[src/rtl/flac_pkg.sv]
// flac_pkg: shared state encoding and FIXED subframe constants
package flac_pkg;
  localparam int DATA_W_DEF = 16;
  localparam int BS_W_DEF = 16;
  localparam int FIXED_ORDER_MIN = 0;
  localparam int FIXED_ORDER_MAX = 4;
  typedef enum logic [2:0] {IDLE, CLEAR, WARMUP, RESIDUAL, DRAIN, DONE} state_t;
endpackage

[src/rtl/latency_pipe.sv]
// latency_pipe: delays a valid strobe by DEPTH cycles to align with decoder output
module latency_pipe #(
  parameter int DEPTH = 1
) (
  input  logic clk,
  input  logic rst,
  input  logic en,
  output logic tail
);
  logic [DEPTH-1:0] pipe;
  if (DEPTH == 1) begin : g_one
    always_ff @(posedge clk) pipe <= rst ? 1'b0 : en;
  end else begin : g_many
    always_ff @(posedge clk) pipe <= rst ? '0 : {pipe[DEPTH-2:0], en};
  end
  assign tail = pipe[DEPTH-1];
endmodule

[src/rtl/fixed_subframe_sequencer.sv]
// fixed_subframe_sequencer: steps an external FixedDecoder through one FIXED subframe
module fixed_subframe_sequencer
  import flac_pkg::*;
#(
  parameter int DATA_W      = DATA_W_DEF,
  parameter int BS_W        = BS_W_DEF,
  parameter int DEC_LATENCY = 1,
  parameter int MAX_ORDER   = FIXED_ORDER_MAX
) (
  input  logic              iClock,
  input  logic              iReset,
  input  logic              iStart,
  input  logic [7:0]        iOrder,
  input  logic [BS_W-1:0]   iBlockSize,
  input  logic [DATA_W-1:0] iSample,
  input  logic              iSampleValid,
  output logic              oSampleReady,
  output logic              oDecReset,
  output logic              oDecEnable,
  output logic [7:0]        oDecOrder,
  output logic [DATA_W-1:0] oDecSample,
  input  logic [DATA_W-1:0] iDecData,
  output logic [DATA_W-1:0] oData,
  output logic              oDataValid,
  output logic              oBusy,
  output logic              oDone,
  output logic              oError
);
  state_t state;
  logic [7:0] order;
  logic [BS_W-1:0] bs;
  logic [BS_W:0] in_cnt, out_cnt, in_next, bs_x;
  logic xfer, tail, bad_cmd;
  assign xfer = iSampleValid & oSampleReady;
  assign in_next = in_cnt + 1'b1;
  assign bs_x = {1'b0, bs};
  // counters are one bit wider than the block size so a full block never wraps
  assign bad_cmd = iOrder > 8'(MAX_ORDER) || iBlockSize == '0 ||
                   {1'b0, iBlockSize} < (BS_W+1)'(iOrder);
  latency_pipe #(.DEPTH(DEC_LATENCY)) u_pipe (
    .clk (iClock),
    .rst (iReset),
    .en  (oDecEnable),
    .tail(tail)
  );
  always_ff @(posedge iClock) begin
    if (iReset) begin
      state        <= IDLE;
      order        <= '0;
      bs           <= '0;
      in_cnt       <= '0;
      out_cnt      <= '0;
      oSampleReady <= 1'b0;
      oDecReset    <= 1'b0;
      oDecEnable   <= 1'b0;
      oDecOrder    <= '0;
      oDecSample   <= '0;
      oData        <= '0;
      oDataValid   <= 1'b0;
      oBusy        <= 1'b0;
      oDone        <= 1'b0;
      oError       <= 1'b0;
    end else begin
      oDecEnable <= xfer;
      oDecSample <= xfer ? iSample : oDecSample;
      oDataValid <= tail;
      oData      <= tail ? iDecData : oData;
      out_cnt    <= tail ? out_cnt + 1'b1 : out_cnt;
      oDecReset  <= 1'b0;
      oDone      <= 1'b0;
      oError     <= 1'b0;
      case (state)
        IDLE: if (iStart) begin
          order <= iOrder;
          bs    <= iBlockSize;
          if (bad_cmd) oError <= 1'b1;
          else begin
            state     <= CLEAR;
            oDecReset <= 1'b1;
            oDecOrder <= iOrder;
            oBusy     <= 1'b1;
            in_cnt    <= '0;
            out_cnt   <= '0;
          end
        end
        CLEAR: begin
          state        <= order == '0 ? RESIDUAL : WARMUP;
          oSampleReady <= 1'b1;
        end
        WARMUP, RESIDUAL: if (xfer) begin
          in_cnt <= in_next;
          if (in_next == bs_x) begin
            state        <= DRAIN;
            oSampleReady <= 1'b0;
          end else if (state == WARMUP && in_next == (BS_W+1)'(order)) state <= RESIDUAL;
        end
        DRAIN: if (out_cnt == bs_x) begin
          state <= DONE;
          oDone <= 1'b1;
        end
        DONE: begin
          state     <= IDLE;
          oBusy     <= 1'b0;
          oDecOrder <= '0;
        end
        default: state <= IDLE;
      endcase
    end
  end
endmodule

[config.mk]
export PLATFORM = asap7
export DESIGN_NAME = fixed_subframe_sequencer
export DESIGN_NICKNAME = d
export VERILOG_FILES = /design/src/rtl/flac_pkg.sv /design/src/rtl/latency_pipe.sv /design/src/rtl/fixed_subframe_sequencer.sv
export SDC_FILE = /design/constraint.sdc
export NUM_CORES = 1
export LEC_CHECK = 0
export BUFFER_PORTS_ARGS = -buffer_cell BUFx2_ASAP7_75t_R
export CAP_MARGIN = 5
export CORE_MARGIN = 1
export CORE_UTILIZATION = 45
export CORNER = BC
export DETAILED_ROUTE_END_ITERATION = 7
export PLACE_DENSITY = 0.74
export SYNTH_ARGS = -nofsm -noshare
export SYNTH_HDL_FRONTEND = slang
export SYNTH_HIERARCHICAL = 1
export SYNTH_MINIMUM_KEEP_SIZE = 0
export SYNTH_SLANG_ARGS = --single-unit
[constraint.sdc]
# times in ps, capacitances in fF
create_clock -name iClock -period 336 [get_ports iClock]
set_clock_uncertainty 15 [all_clocks]
set_input_delay 50.4 -clock iClock [delete_from_list [all_inputs] [get_ports iClock]]
set_output_delay 50.4 -clock iClock [all_outputs]
set_load 0.5 [all_outputs]
## Yosys cells after proc, flatten, opt, wreduce, memory -nomap -nowiden

Cells that the tools add are included.

- Flip-flop bits (word level): 109
- Output and inout bits: 47

- Add/subtract/negate cells: 2
- Order comparisons: 2
- Equality and inequality tests: 14
- Multiplexer cells: 28
- Bitwise operators: 4
- Reduce and logical (&&, ||, !) cells: 17

Operators with widths:

| operator | number |
|---|---|
| 17-bit 2-to-1 mux | 7 |
| 17-bit by 1-bit adder with 17-bit output, second input constant | 2 |
| 17-bit by 16-bit == test with 1-bit output | 2 |
| 17-bit one-hot mux with 2 select lines | 1 |
| 3-bit 2-to-1 mux | 6 |
| 17-bit by 8-bit == test with 1-bit output | 1 |
| 16-bit logical NOT | 1 |
| 16-bit by 8-bit less-than comparator with 1-bit output | 1 |
| 8-bit 2-to-1 mux | 2 |
| 8-bit one-hot mux with 2 select lines | 1 |
| 3-bit one-hot mux with 4 select lines | 1 |
| 2-bit != test, second input constant | 5 |
| 8-bit by 3-bit > comparator with 1-bit output, second input constant | 1 |
| 8-bit logical NOT | 1 |
| 1-bit 2-to-1 mux | 8 |
| 3-bit by 2-bit == test with 1-bit output, second input constant | 2 |
| 3-bit == test, second input constant | 2 |
| 3-bit AND reduction | 2 |
| 2-bit nonzero test | 3 |
| 5-bit AND reduction | 1 |
| 1-bit one-hot mux with 2 select lines | 2 |
| 4-bit AND reduction | 1 |
| 2-bit OR reduction | 2 |
| 3-bit by 1-bit == test with 1-bit output, second input constant | 1 |
| other kinds (8) | 11 |

## Depth between registers and ports, before layout

Gate-level depths: netlist (run 1).

- Depth after elaboration: 7
- Mapped depth: 12
- Mapped depth without buffers: 9

## Cells and area by module

Netlist (run 1), hierarchy kept.

Modules (own cells, without submodules):

| module | instances | cells an instance | area an instance (um^2) | seq. area each (um^2) |
|---|---|---|---|---|
| fixed_subframe_sequencer | 1 | 642 | 83.077 | 31.493 |
| latency_pipe | 1 | 4 | 0.539 | 0.292 |

## Least setup slack after synthesis (run 1)

No wires, ideal clock.

- Kind: register to register
- Start point: register in_cnt[4]
- End point: register state[2]
- Setup time: 15.1 ps
- Arrival time: 289.6 ps
- Data required time: 305.9 ps
- Setup slack: 16.3 ps
- Stages on the path, launching flop included: 11
- Buffers on the path: 2
- Cell sequence: DFFHQNx1 > OR5x1 > BUFx6f > OR4x1 > BUFx6f > OR4x2 > XNOR2x2 > AND5x1 > AND5x1 > OA211x2 > OA21x2

- Word-level cells in the longest chain between the ends: 5
- Elaborated cells between the ends (all ways): 9
- Those cells by class: add/sub (1); eq/ne (3); mux (3); reduce/logical (2)

RTL lines:

| element | RTL line | RTL |
|---|---|---|
| from (decl) | fixed_subframe_sequencer.sv:32 | `logic [BS_W:0] in_cnt, out_cnt, in_next, bs_x;` |
| from (signal assigned) | fixed_subframe_sequencer.sv:91 | `in_cnt <= in_next;` |
| 17-bit by 1-bit adder with 17-bit output (*) | fixed_subframe_sequencer.sv:35 | `assign in_next = in_cnt + 1'b1;` |
| 17-bit by 16-bit == test with 1-bit output or 17-bit by 8-bit == test with 1-bit output (tied branches) | fixed_subframe_sequencer.sv:92, fixed_subframe_sequencer.sv:95 |  |
| 3-bit 2-to-1 mux or 1-bit logical AND (tied branches) | fixed_subframe_sequencer.sv:92, fixed_subframe_sequencer.sv:95 |  |
| 3-bit 2-to-1 mux or 3-bit != test (tied branches) | - |  |
| 3-bit one-hot mux with 4 select lines or 5-bit AND reduction (tied branches) | - |  |
| to (signal assigned) | fixed_subframe_sequencer.sv:87 | `state <= order == '0 ? RESIDUAL : WARMUP;` |
| to (decl) | fixed_subframe_sequencer.sv:29 | `state_t state;` |

Mark *: on every way between the ends. The rest lies on a longest branch, timed or not. The select of a mux whose other input is x is not followed.
A chain may end at the register's enable or synchronous reset.

## Final worst setup path (run 1)

- Start point: register out_cnt[1]
- End point: register out_cnt[16]

- Word-level cells in the longest chain between the ends: 5

RTL lines:

| element | RTL line | RTL |
|---|---|---|
| from (decl) | fixed_subframe_sequencer.sv:32 |  |
| from (signal assigned) | fixed_subframe_sequencer.sv:68 | `out_cnt <= tail ? out_cnt + 1'b1 : out_cnt;` |
| 17-bit by 1-bit adder with 17-bit output (*) | fixed_subframe_sequencer.sv:68 |  |
| 17-bit 2-to-1 mux (*) | fixed_subframe_sequencer.sv:68 |  |
| 17-bit 2-to-1 mux | fixed_subframe_sequencer.sv:76 | `if (bad_cmd) oError <= 1'b1;` |
| 17-bit 2-to-1 mux | fixed_subframe_sequencer.sv:73 | `IDLE: if (iStart) begin` |
| 17-bit 2-to-1 mux (*) | fixed_subframe_sequencer.sv:72 | `case (state)` |

Mark *: on every way between the ends. The rest lies on a longest branch, timed or not.

==> results of run 1 <==
==> synth_stat cells <==
library cell / instances / share of area [%]
NAND3x1: 1 / 0.19
OAI22x1: 2 / 0.35
OR2x2: 16 / 1.7
OR3x4: 1 / 0.16
NAND2x1: 64 / 6.7
OA211x2: 64 / 8.9
BUFx2: 32 / 2.8
AOI221x1: 1 / 0.24
XOR2x2: 20 / 3.8
AO33x2: 1 / 0.17
OAI21x1: 6 / 0.84
OA22x2: 1 / 0.17
AO32x1: 1 / 0.14
BUFx4f: 1 / 0.14
AO31x2: 2 / 0.56
AND5x1: 5 / 0.70
OR4x1: 10 / 1.2
BUFx3: 2 / 0.21
OR4x2: 3 / 0.42
OR5x1: 7 / 0.98
OA221x2: 1 / 0.28
AND3x1: 24 / 2.5
OR3x1: 26 / 2.7
OA222x2: 3 / 0.63
DFFHQNx1: 109 / 38
AO21x1: 30 / 3.1
OA21x2: 17 / 2.1
AND2x4: 1 / 0.17
AO22x1: 3 / 0.47
AO221x1: 1 / 0.17
XNOR2x2: 33 / 6.3
INVx1: 86 / 4.5
AOI22x1: 1 / 0.17
AOI21x1: 8 / 1.1
AND4x2: 2 / 0.28
NOR3x1: 3 / 0.58
BUFx6f: 4 / 0.70
AND2x2: 16 / 1.7
INVx2: 1 / 0.070
AND4x1: 7 / 0.85
NOR2x1: 30 / 3.1
==> layer usage <==
| metal | share of wire [%] | track usage (%) | wire length (um) |
|---|---|---|---|
| M7 | 0 | 0 | 0 |
| M6 | 0 | 0 | 0 |
| M5 | 2.9 | 2.59 | 52 |
| M4 | 11 | 2.45 | 189 |
| M3 | 48 | 17.4 | 847 |
| M2 | 39 | 20.5 | 691 |
==> sequential cells by signal, summed over array words and instances, names as in the netlist, 3 cells and up <==
name / flops
oDecOrder: 8
oDecSample: 16
bs: 16
oData: 16
in_cnt: 17
out_cnt: 17
order: 8
state: 3
==> cells by family (layout without fill, tap and decap cells) <==
logic type	count (synthesis)	count (layout)	share of synthesized area (%)
simple gates	216	216	24.0
compound gates	142	142	19.5
buf+inv	126	264	8.40
flops	109	109	38.0
xor+xnor	53	53	10.2
==> cells in the final DEF, fill, tap and decap left out, types with 17 or more instances in the layout <==
master	n
XOR2x2	20
OA21x2	17
NAND2x1	64
DFFHQNx1	109
BUFx2	145
XNOR2x2	33
INVx1	86
AND3x1	24
NOR2x1	30
OR3x1	26
AO21x1	30
OA211x2	64
==> per-stage QoR <==
stage               area, um2  hold WS (ps)  std cells
floorplan                83.6          21.0        646
global placement         92.5          22.0        829
detailed placement       92.5          22.4        829
CTS                      97.1        0.0175        874
global route             97.8         0.971        884
finish                   97.8          3.40        884
==> final cells by class <==
cell class	count	share of cell area [%]
flip-flops and latches	109	32.5
clock buffers	9	0.939
repair buffers	161	12.3
well taps	100	2.98
clock inverters	7	1.55
inverters	87	3.91
multi-input cells	411	45.8
==> worst min-delay path by stage <==
stage | startpoint | endpoint | depth (start not counted)
final | iBlockSize[7] | bs[7] | 2
after global routing | iBlockSize[7] | bs[7] | 2
after CTS | iBlockSize[9] | bs[9] | 2
after detailed placement | oDecOrder[3] | oDecOrder[3] | 1
after global placement | oDecOrder[5] | oDecOrder[5] | 1
after floorplan | oDecOrder[3] | oDecOrder[3] | 1
==> power groups by stage <==
stage	combinational [W]	clock (W)	sequential (W)
5_1_grt	0.000490	0.000306	0.000638
6_report	0.000471	0.000288	0.000634
3_3_place_gp	0.000452	0	0.000655
2_1_floorplan	0.000386	0	0.000643
3_5_place_dp	0.000458	0	0.000654
4_1_cts	0.000467	0.000292	0.000634
==> worst max-delay path: cells and delay by family (launching register included) <==
| kind | cells | cell delay, ps |
|---|---|---|
| and+or+nand+nor | 7 | 218 |
| DFF | 1 | 50 |
| xor gates and xnor gates | 1 | 21 |
==> what timing repair did <==
item | in CTS | in global routing
setup buffers | 0 | 0
hold buffers | 29 | 10
hold endpoints to repair | 29 | 10
==> flow_metrics.env, run 1 <==
export IMPL_coreArea_um2=183
export IMPL_cts_tree="done"
export IMPL_syn_nets=706
export IMPL_power_frac_clock_pct=20.7
export IMPL_drt_iter0_drc=129
export IMPL_path_clk_slew_ps=28
export IMPL_register_area_um2=31.8
export IMPL_avgViaCountPerCell=6.95
export IMPL_hpwlAfterDp_um=1340
export IMPL_comb_power_share_pct=33.8
export IMPL_maxSlewViolCount=0
export IMPL_n_fill_cell=868
export IMPL_vdd_ir_drop_max_uv=3950
export IMPL_synthDistinctLibCells=41
export IMPL_place_gp_congestion=0.594
export IMPL_switchingPower_w=0.000462
export IMPL_cap_violations=0
export IMPL_dpl_worst_slack_ps=21.4
export IMPL_hold_path_class="in -> reg"
export IMPL_multi_input_area_um2=44.8
export IMPL_remaining_drc_errors=0
export IMPL_worst_ep_required_time_ps=366
export IMPL_htree_levels=3
export IMPL_cts_root_buf="BUFx4"
export IMPL_crit_path_start="out_cnt[1]"
export IMPL_final_setup_tns_ps=0
export IMPL_r2r_start="out_cnt[1]"
export IMPL_power_density_mw_per_mm2=14200
export IMPL_numCtsBuffers=9
export IMPL_clock_fmax_mhz=3190
export IMPL_synth_area_um2=83.6
export IMPL_setup_viol=0
export IMPL_critical_path_cell_chain="OR2x2, OR5x1, OR5x1, OR3x1, OR3x1, OR3x1, XNOR2x2, AND2x2"
export IMPL_critical_path_max_stage_delay_ps=50
export IMPL_drt_wl_total_um=1780
export IMPL_relSlewSlack_pct=42.8
export IMPL_utilization_pct=53.4
export IMPL_critPathSlowestCell="DFFHQNx1"
export IMPL_grt_overflow=0
export IMPL_clock_tree_buffer_depth=2
export IMPL_reg2reg_depth=8
export IMPL_clk_latency_ps=53
export IMPL_row_count=50
export IMPL_crit_type="reg -> reg"
export IMPL_vias=6140
export IMPL_synth_avg_cell_area_um2=0.129
export IMPL_numClockSinks=109
export IMPL_grt_usage_pct=8.81
export IMPL_fp_dieW_um=15.6
export IMPL_regToRegSetupSlack_ps=23
export IMPL_ys_seq_elements=109
export IMPL_fin_crit_sh_pct=93.2
export IMPL_rsz0062_at_grt="no"
export IMPL_finalPower_w=0.00139
export IMPL_p_int_w=0.000931
export IMPL_worst_ep_arrival_time_ps=344
export IMPL_portBuffers=106
export IMPL_syn_inst=646
export IMPL_grt_max_degree=62
export IMPL_p_leak_nw=63.4
export IMPL_die_h_um=15.6
export IMPL_seq_area_frac_synth_pct=38.0
export IMPL_final_hold_violation_count=0
export IMPL_pin_count=107
export IMPL_max_slew_worst_pin_slew_ps=183
export IMPL_die_area_um2=244
export IMPL_initial_core_util_pct=45.7
export IMPL_timing_rr_end="out_cnt[16]"
export IMPL_swShare_pct=33.2
export IMPL_critPathMaxFanout=7
export IMPL_cp_start_kind="flip-flop"
export IMPL_nets=839
export IMPL_postLayoutSetupSlackWorst_ps=22.7
export IMPL_end_kind="flip-flop"
export IMPL_final_layout_size_suffix_gt1_share_pct=45.8
export IMPL_grt_pass1_vias=5796
export IMPL_syn2layout_area_growth_pct=16.9
export IMPL_ys_warn_count=33
export IMPL_diodes=0
export IMPL_period_needed_ps=313
export IMPL_grt_pass1_wl_um=2810
export IMPL_wl_per_cell_um=2.01
export IMPL_crit_end="out_cnt[16]"
export IMPL_outcome="finished, final reports clean"
export IMPL_dr_pass1_iters=4
export IMPL_p_seq_share_pct=45.5
export IMPL_cp_common_cell="OR3x1"
export IMPL_cts_resized_gates=0
export IMPL_ant_nets=0
(Power assumes the default switching activity.)
==> inputs of run 2 (changes only) <==
CORE_UTILIZATION = 35   (was 45)
PLACE_DENSITY = 0.63   (was 0.74)
==> flow_metrics.env, run 2 (synthesized netlist as in run 1, its figures left out) <==
export IMPL_grt_overflow=0
export IMPL_power_density_mw_per_mm2=14500
export IMPL_rsz0062_at_grt="no"
export IMPL_wl_m4_um=147
export IMPL_grt_pass1_vias=5604
export IMPL_pin_count=107
export IMPL_wl_m2_um=775
export IMPL_critPathMaxFanout=7
export IMPL_cts_tree="done"
export IMPL_cts_root_buf="BUFx4"
export IMPL_numClockSinks=109
export IMPL_grt_usage_pct=7.21
export IMPL_period_needed_ps=306
export IMPL_grt_pass1_wl_um=2830
export IMPL_drt_wl_total_um=1800
export IMPL_max_slew_worst_pin_slew_ps=145
export IMPL_end_kind="flip-flop"
export IMPL_final_setup_tns_ps=0
export IMPL_power_frac_clock_pct=23.0
export IMPL_comb_power_share_pct=32.7
export IMPL_diodes=0
export IMPL_clock_tree_buffer_depth=2
export IMPL_coreArea_um2=233
export IMPL_maxSlewViolCount=0
export IMPL_p_int_w=0.000967
export IMPL_worst_ep_arrival_time_ps=335
export IMPL_switchingPower_w=0.000463
export IMPL_hpwlAfterDp_um=1340
export IMPL_clk_latency_ps=53
export IMPL_nets=840
export IMPL_final_common_cell="BUFx2"
export IMPL_path_clk_slew_ps=26
export IMPL_clock_fmax_mhz=3270
export IMPL_vdd_ir_drop_max_uv=4400
export IMPL_final_cells=897
export IMPL_worst_ep_required_time_ps=365
export IMPL_crit_type="reg -> reg"
export IMPL_avgViaCountPerCell=6.75
export IMPL_place_gp_congestion=0.578
export IMPL_final_layout_size_suffix_gt1_share_pct=45.9
export IMPL_cap_violations=0
export IMPL_numCtsBuffers=9
export IMPL_portBuffers=106
export IMPL_initial_core_util_pct=35.9
export IMPL_dpl_cell_count=844
export IMPL_die_area_um2=305
export IMPL_vias=6053
export IMPL_cts_resized_gates=0
export IMPL_m3WireLength_um=807
export IMPL_mostFrequentLayoutCells="BUFx2 (143), DFFHQNx1 (109), INVx1 (86), OA211x2 (64), NAND2x1 (64)"
export IMPL_outcome="finished, final reports clean"
export IMPL_swShare_pct=32.4
export IMPL_ant_nets=0
export IMPL_fin_crit_sh_pct=91.0
export IMPL_dr_pass1_iters=4
export IMPL_grt_max_degree=61
export IMPL_largestRegisters="in_cnt x17, out_cnt x17"
export IMPL_hold_path_class="in -> reg"
export IMPL_p_seq_share_pct=44.4
export IMPL_setup_viol=0
export IMPL_drt_iter0_drc=76
export IMPL_remaining_drc_errors=0
export IMPL_wl_per_cell_um=2.01
export IMPL_relSlewSlack_pct=54.8
export IMPL_fp_dieW_um=17.5
export IMPL_hold_slack_ps=2.99
export IMPL_htree_levels=3
export IMPL_final_hold_violation_count=0
export IMPL_die_h_um=17.5
export IMPL_syn2layout_area_growth_pct=18.1
export IMPL_regToRegSetupSlack_ps=30
export IMPL_row_count=56
export IMPL_cp_start_kind="flip-flop"
export IMPL_p_leak_nw=64.0
## run 2: timing repair
item / CTS / global route
hold buffers: 33 / 4
hold endpoints to repair: 33 / 4
setup buffers: 0 / 0
## run 2: path summary, 6_finish.rpt
| check | start | to | depth (start not counted) |
|---|---|---|---|
| min reg2reg | oDecOrder[6] | oDecOrder[6] | 1 |
| min | iBlockSize[12] | bs[12] | 2 |
| max | in_cnt[9] | state[2] | 8 |
| max reg2reg | in_cnt[9] | state[2] | 8 |
## run 2: cell type report
cell class / count / area (um2)
Timing Repair Buffer: 162 / 12.1
Clock inverter: 6 / 1.62
Tap cell: 112 / 3.27
Inverter: 87 / 3.82
Fill cell: 1182 / 134
Clock buffer: 10 / 1.36
Multi-Input combinational cell: 411 / 44.8
Sequential cell: 109 / 31.8
## run 2: power groups by stage
stage	sequential, W	clock [W]	combinational (W)
final	0.000634	0.000328	0.000467
after global routing	0.000639	0.000348	0.000490
after CTS	0.000635	0.000337	0.000467
after detailed placement	0.000655	0	0.000456
after global placement	0.000656	0	0.000456
after floorplan	0.000643	0	0.000386
## run 2: metal layers
layer	track usage, %	vias up	part of all wire [%]
M2	17.9	3272	43
M1	-	2453	-
M3	13.3	279	45
M5	2.38	0	3.8
M6	0	0	0
M4	1.88	49	8.2
M7	0	-	0
## run 2: metrics by stage
step | util (%) | cell area (um2) | setup slack, ps | power [W]
after floorplan | - | 83.6 | 16.3 | 0.00103
after global placement | 40.0 | 93.1 | 33.7 | 0.00111
after detailed placement | 40.0 | 93.1 | 30.9 | 0.00111
after CTS | 42.3 | 98.4 | 32.4 | 0.00144
after global routing | 42.4 | 98.7 | 24.8 | 0.00148
final | 42.4 | 98.7 | 30.2 | 0.00143
## run 2: critical path: stages (launching register included)
cell      delay, ps
DFFHQNx1         51
OR4x1            38
OR4x1            36
OR3x1            40
XNOR2x2          27
AND4x1           20
AND5x1           33
OA211x2          21
OA21x2           15
==> inputs of run 3 (changes only) <==
BUFFER_PORTS_ARGS = -buffer_cell BUFx4_ASAP7_75t_R   (was -buffer_cell BUFx2_ASAP7_75t_R)
==> flow_metrics.env, run 3 (synthesized netlist as in run 1, its figures left out) <==
export IMPL_outcome="finished, final reports clean"
export IMPL_hpwlAfterDp_um=1350
export IMPL_row_count=56
export IMPL_critPathSlowestCell="DFFHQNx1"
export IMPL_reg2reg_depth=8
export IMPL_critPathMaxFanout=7
export IMPL_cp_num_cells=8
export IMPL_end_kind="flip-flop"
export IMPL_clock_tree_buffer_depth=2
export IMPL_numCtsBuffers=9
export IMPL_vdd_ir_drop_max_uv=4000
export IMPL_pin_count=107
export IMPL_final_layout_size_suffix_gt1_share_pct=44.2
export IMPL_syn2layout_area_growth_pct=19.6
export IMPL_stdcell_area_um2=100
export IMPL_use_m3_pct=13.0
export IMPL_power_frac_clock_pct=21.9
export IMPL_grt_max_degree=62
export IMPL_dpl_cell_count=844
export IMPL_avgViaCountPerCell=6.84
export IMPL_hold_path_class="in -> reg"
export IMPL_final_setup_tns_ps=0
export IMPL_mostFrequentLayoutCells="BUFx4 (115), DFFHQNx1 (109), INVx1 (86), OA211x2 (64), NAND2x1 (64)"
export IMPL_worst_ep_arrival_time_ps=336
export IMPL_clock_fmax_mhz=3270
export IMPL_path_clk_slew_ps=31
export IMPL_place_gp_congestion=0.578
export IMPL_initial_core_util_pct=35.9
export IMPL_vias=5968
export IMPL_die_h_um=17.5
export IMPL_drt_iter0_drc=154
export IMPL_grt_busiest_layer="M2"
export IMPL_register_area_um2=31.8
export IMPL_cap_violations=0
export IMPL_grt_pass1_wl_um=2760
export IMPL_final_cells=873
export IMPL_final_hold_violation_count=0
export IMPL_worst_ep_required_time_ps=366
export IMPL_hold_depth=2
export IMPL_setup_viol=0
export IMPL_drt_wl_total_um=1800
export IMPL_dr_pass1_iters=4
export IMPL_period_needed_ps=306
export IMPL_final_common_cell="BUFx4"
export IMPL_swShare_pct=33.4
export IMPL_cp_start_kind="flip-flop"
export IMPL_portBuffers=106
export IMPL_n_fill_cell=1171
export IMPL_maxSlewViolCount=0
export IMPL_critical_path_cell_chain="OR4x1, OR4x1, OR3x1, XNOR2x2, AND4x1, AND5x1, OA211x2, OA21x2"
export IMPL_switchingPower_w=0.000480
export IMPL_crit_type="reg -> reg"
export IMPL_ant_nets=0
export IMPL_crit_family="simple AND/OR/NAND/NOR gates"
export IMPL_power_density_mw_per_mm2=14400
export IMPL_numClockSinks=109
export IMPL_fin_crit_sh_pct=91.1
export IMPL_relSlewSlack_pct=60.4
export IMPL_remaining_drc_errors=0
export IMPL_multi_input_area_um2=44.8
export IMPL_use_m2_pct=17.9
export IMPL_comb_power_share_pct=33.9
export IMPL_fp_dieW_um=17.5
export IMPL_htree_levels=3
export IMPL_critPathBufInv=0
export IMPL_grt_usage_pct=7.12
export IMPL_nets=816
export IMPL_wl_per_cell_um=2.06
export IMPL_clk_latency_ps=55
export IMPL_p_int_w=0.000957
export IMPL_coreArea_um2=233
export IMPL_rsz0062_at_grt="no"
export IMPL_largestRegisters="in_cnt x17, out_cnt x17"
export IMPL_dpl_cell_area_um2=96.2
export IMPL_die_area_um2=305
export IMPL_grt_overflow=0
export IMPL_grtUsagem4_pct=1.88
export IMPL_cts_tree="done"
export IMPL_cts_root_buf="BUFx4"
export IMPL_grt_pass1_vias=5337
export IMPL_cp_common_cell="OR4x1"
export IMPL_critical_path_max_stage_delay_ps=54
export IMPL_p_seq_share_pct=44.2
export IMPL_postCtsSetupBuffers=0
export IMPL_diodes=0
export IMPL_p_leak_nw=66.4
export IMPL_max_slew_worst_pin_slew_ps=127
## run 3: metal layers
| metal | vias up | wire, um |
|---|---|---|
| M4 | 48 | 160 |
| M6 | 0 | 0 |
| M5 | 0 | 52 |
| M7 | - | 0 |
| M1 | 2405 | - |
| M2 | 3202 | 786 |
| M3 | 313 | 800 |
## run 3: layout make-up
class,instances,area share [%]
Multi-Input combinational cell,411,44.8
Sequential cell,109,31.8
Timing Repair Buffer,138,13.5
Inverter,87,3.82
Clock inverter,7,1.91
Tap cell,112,3.27
Clock buffer,9,0.919
## run 3: through the flow
step	setup slack (ps)	hold WS (ps)	power (W)	util [%]
after floorplan	16.3	21.0	0.00103	-
after global placement	33.7	22.0	0.00114	41.3
after detailed placement	32.3	22.0	0.00114	41.3
after CTS	30.8	1.76	0.00144	42.6
after global routing	22.5	0.00969	0.00148	43.0
final	29.8	3.95	0.00144	43.0
## run 3: path summary, 6_finish.rpt
path | slack, ps | start | to
worst max-delay path | 30 | in_cnt[6] | state[2]
worst min-delay path | 4 | iSample[3] | oDecSample[3]
worst max register to register | 30 | in_cnt[6] | state[2]
worst min register to register | 24 | oDecOrder[4] | oDecOrder[4]
## run 3: power by group through the flow
stage	clock (W)	sequential, W	combinational [W]
2_1_floorplan	0	0.000643	0.000386
3_3_place_gp	0	0.000656	0.000481
3_5_place_dp	0	0.000655	0.000482
4_1_cts	0.000322	0.000635	0.000484
5_1_grt	0.000335	0.000639	0.000508
6_report	0.000315	0.000635	0.000487
## run 3: timing repair
| item | 4_1_cts | 5_1_grt |
|---|---|---|
| hold endpoints to repair | 0 | 13 |
| resized for setup | 0 | 0 |
| hold buffers | 0 | 13 |
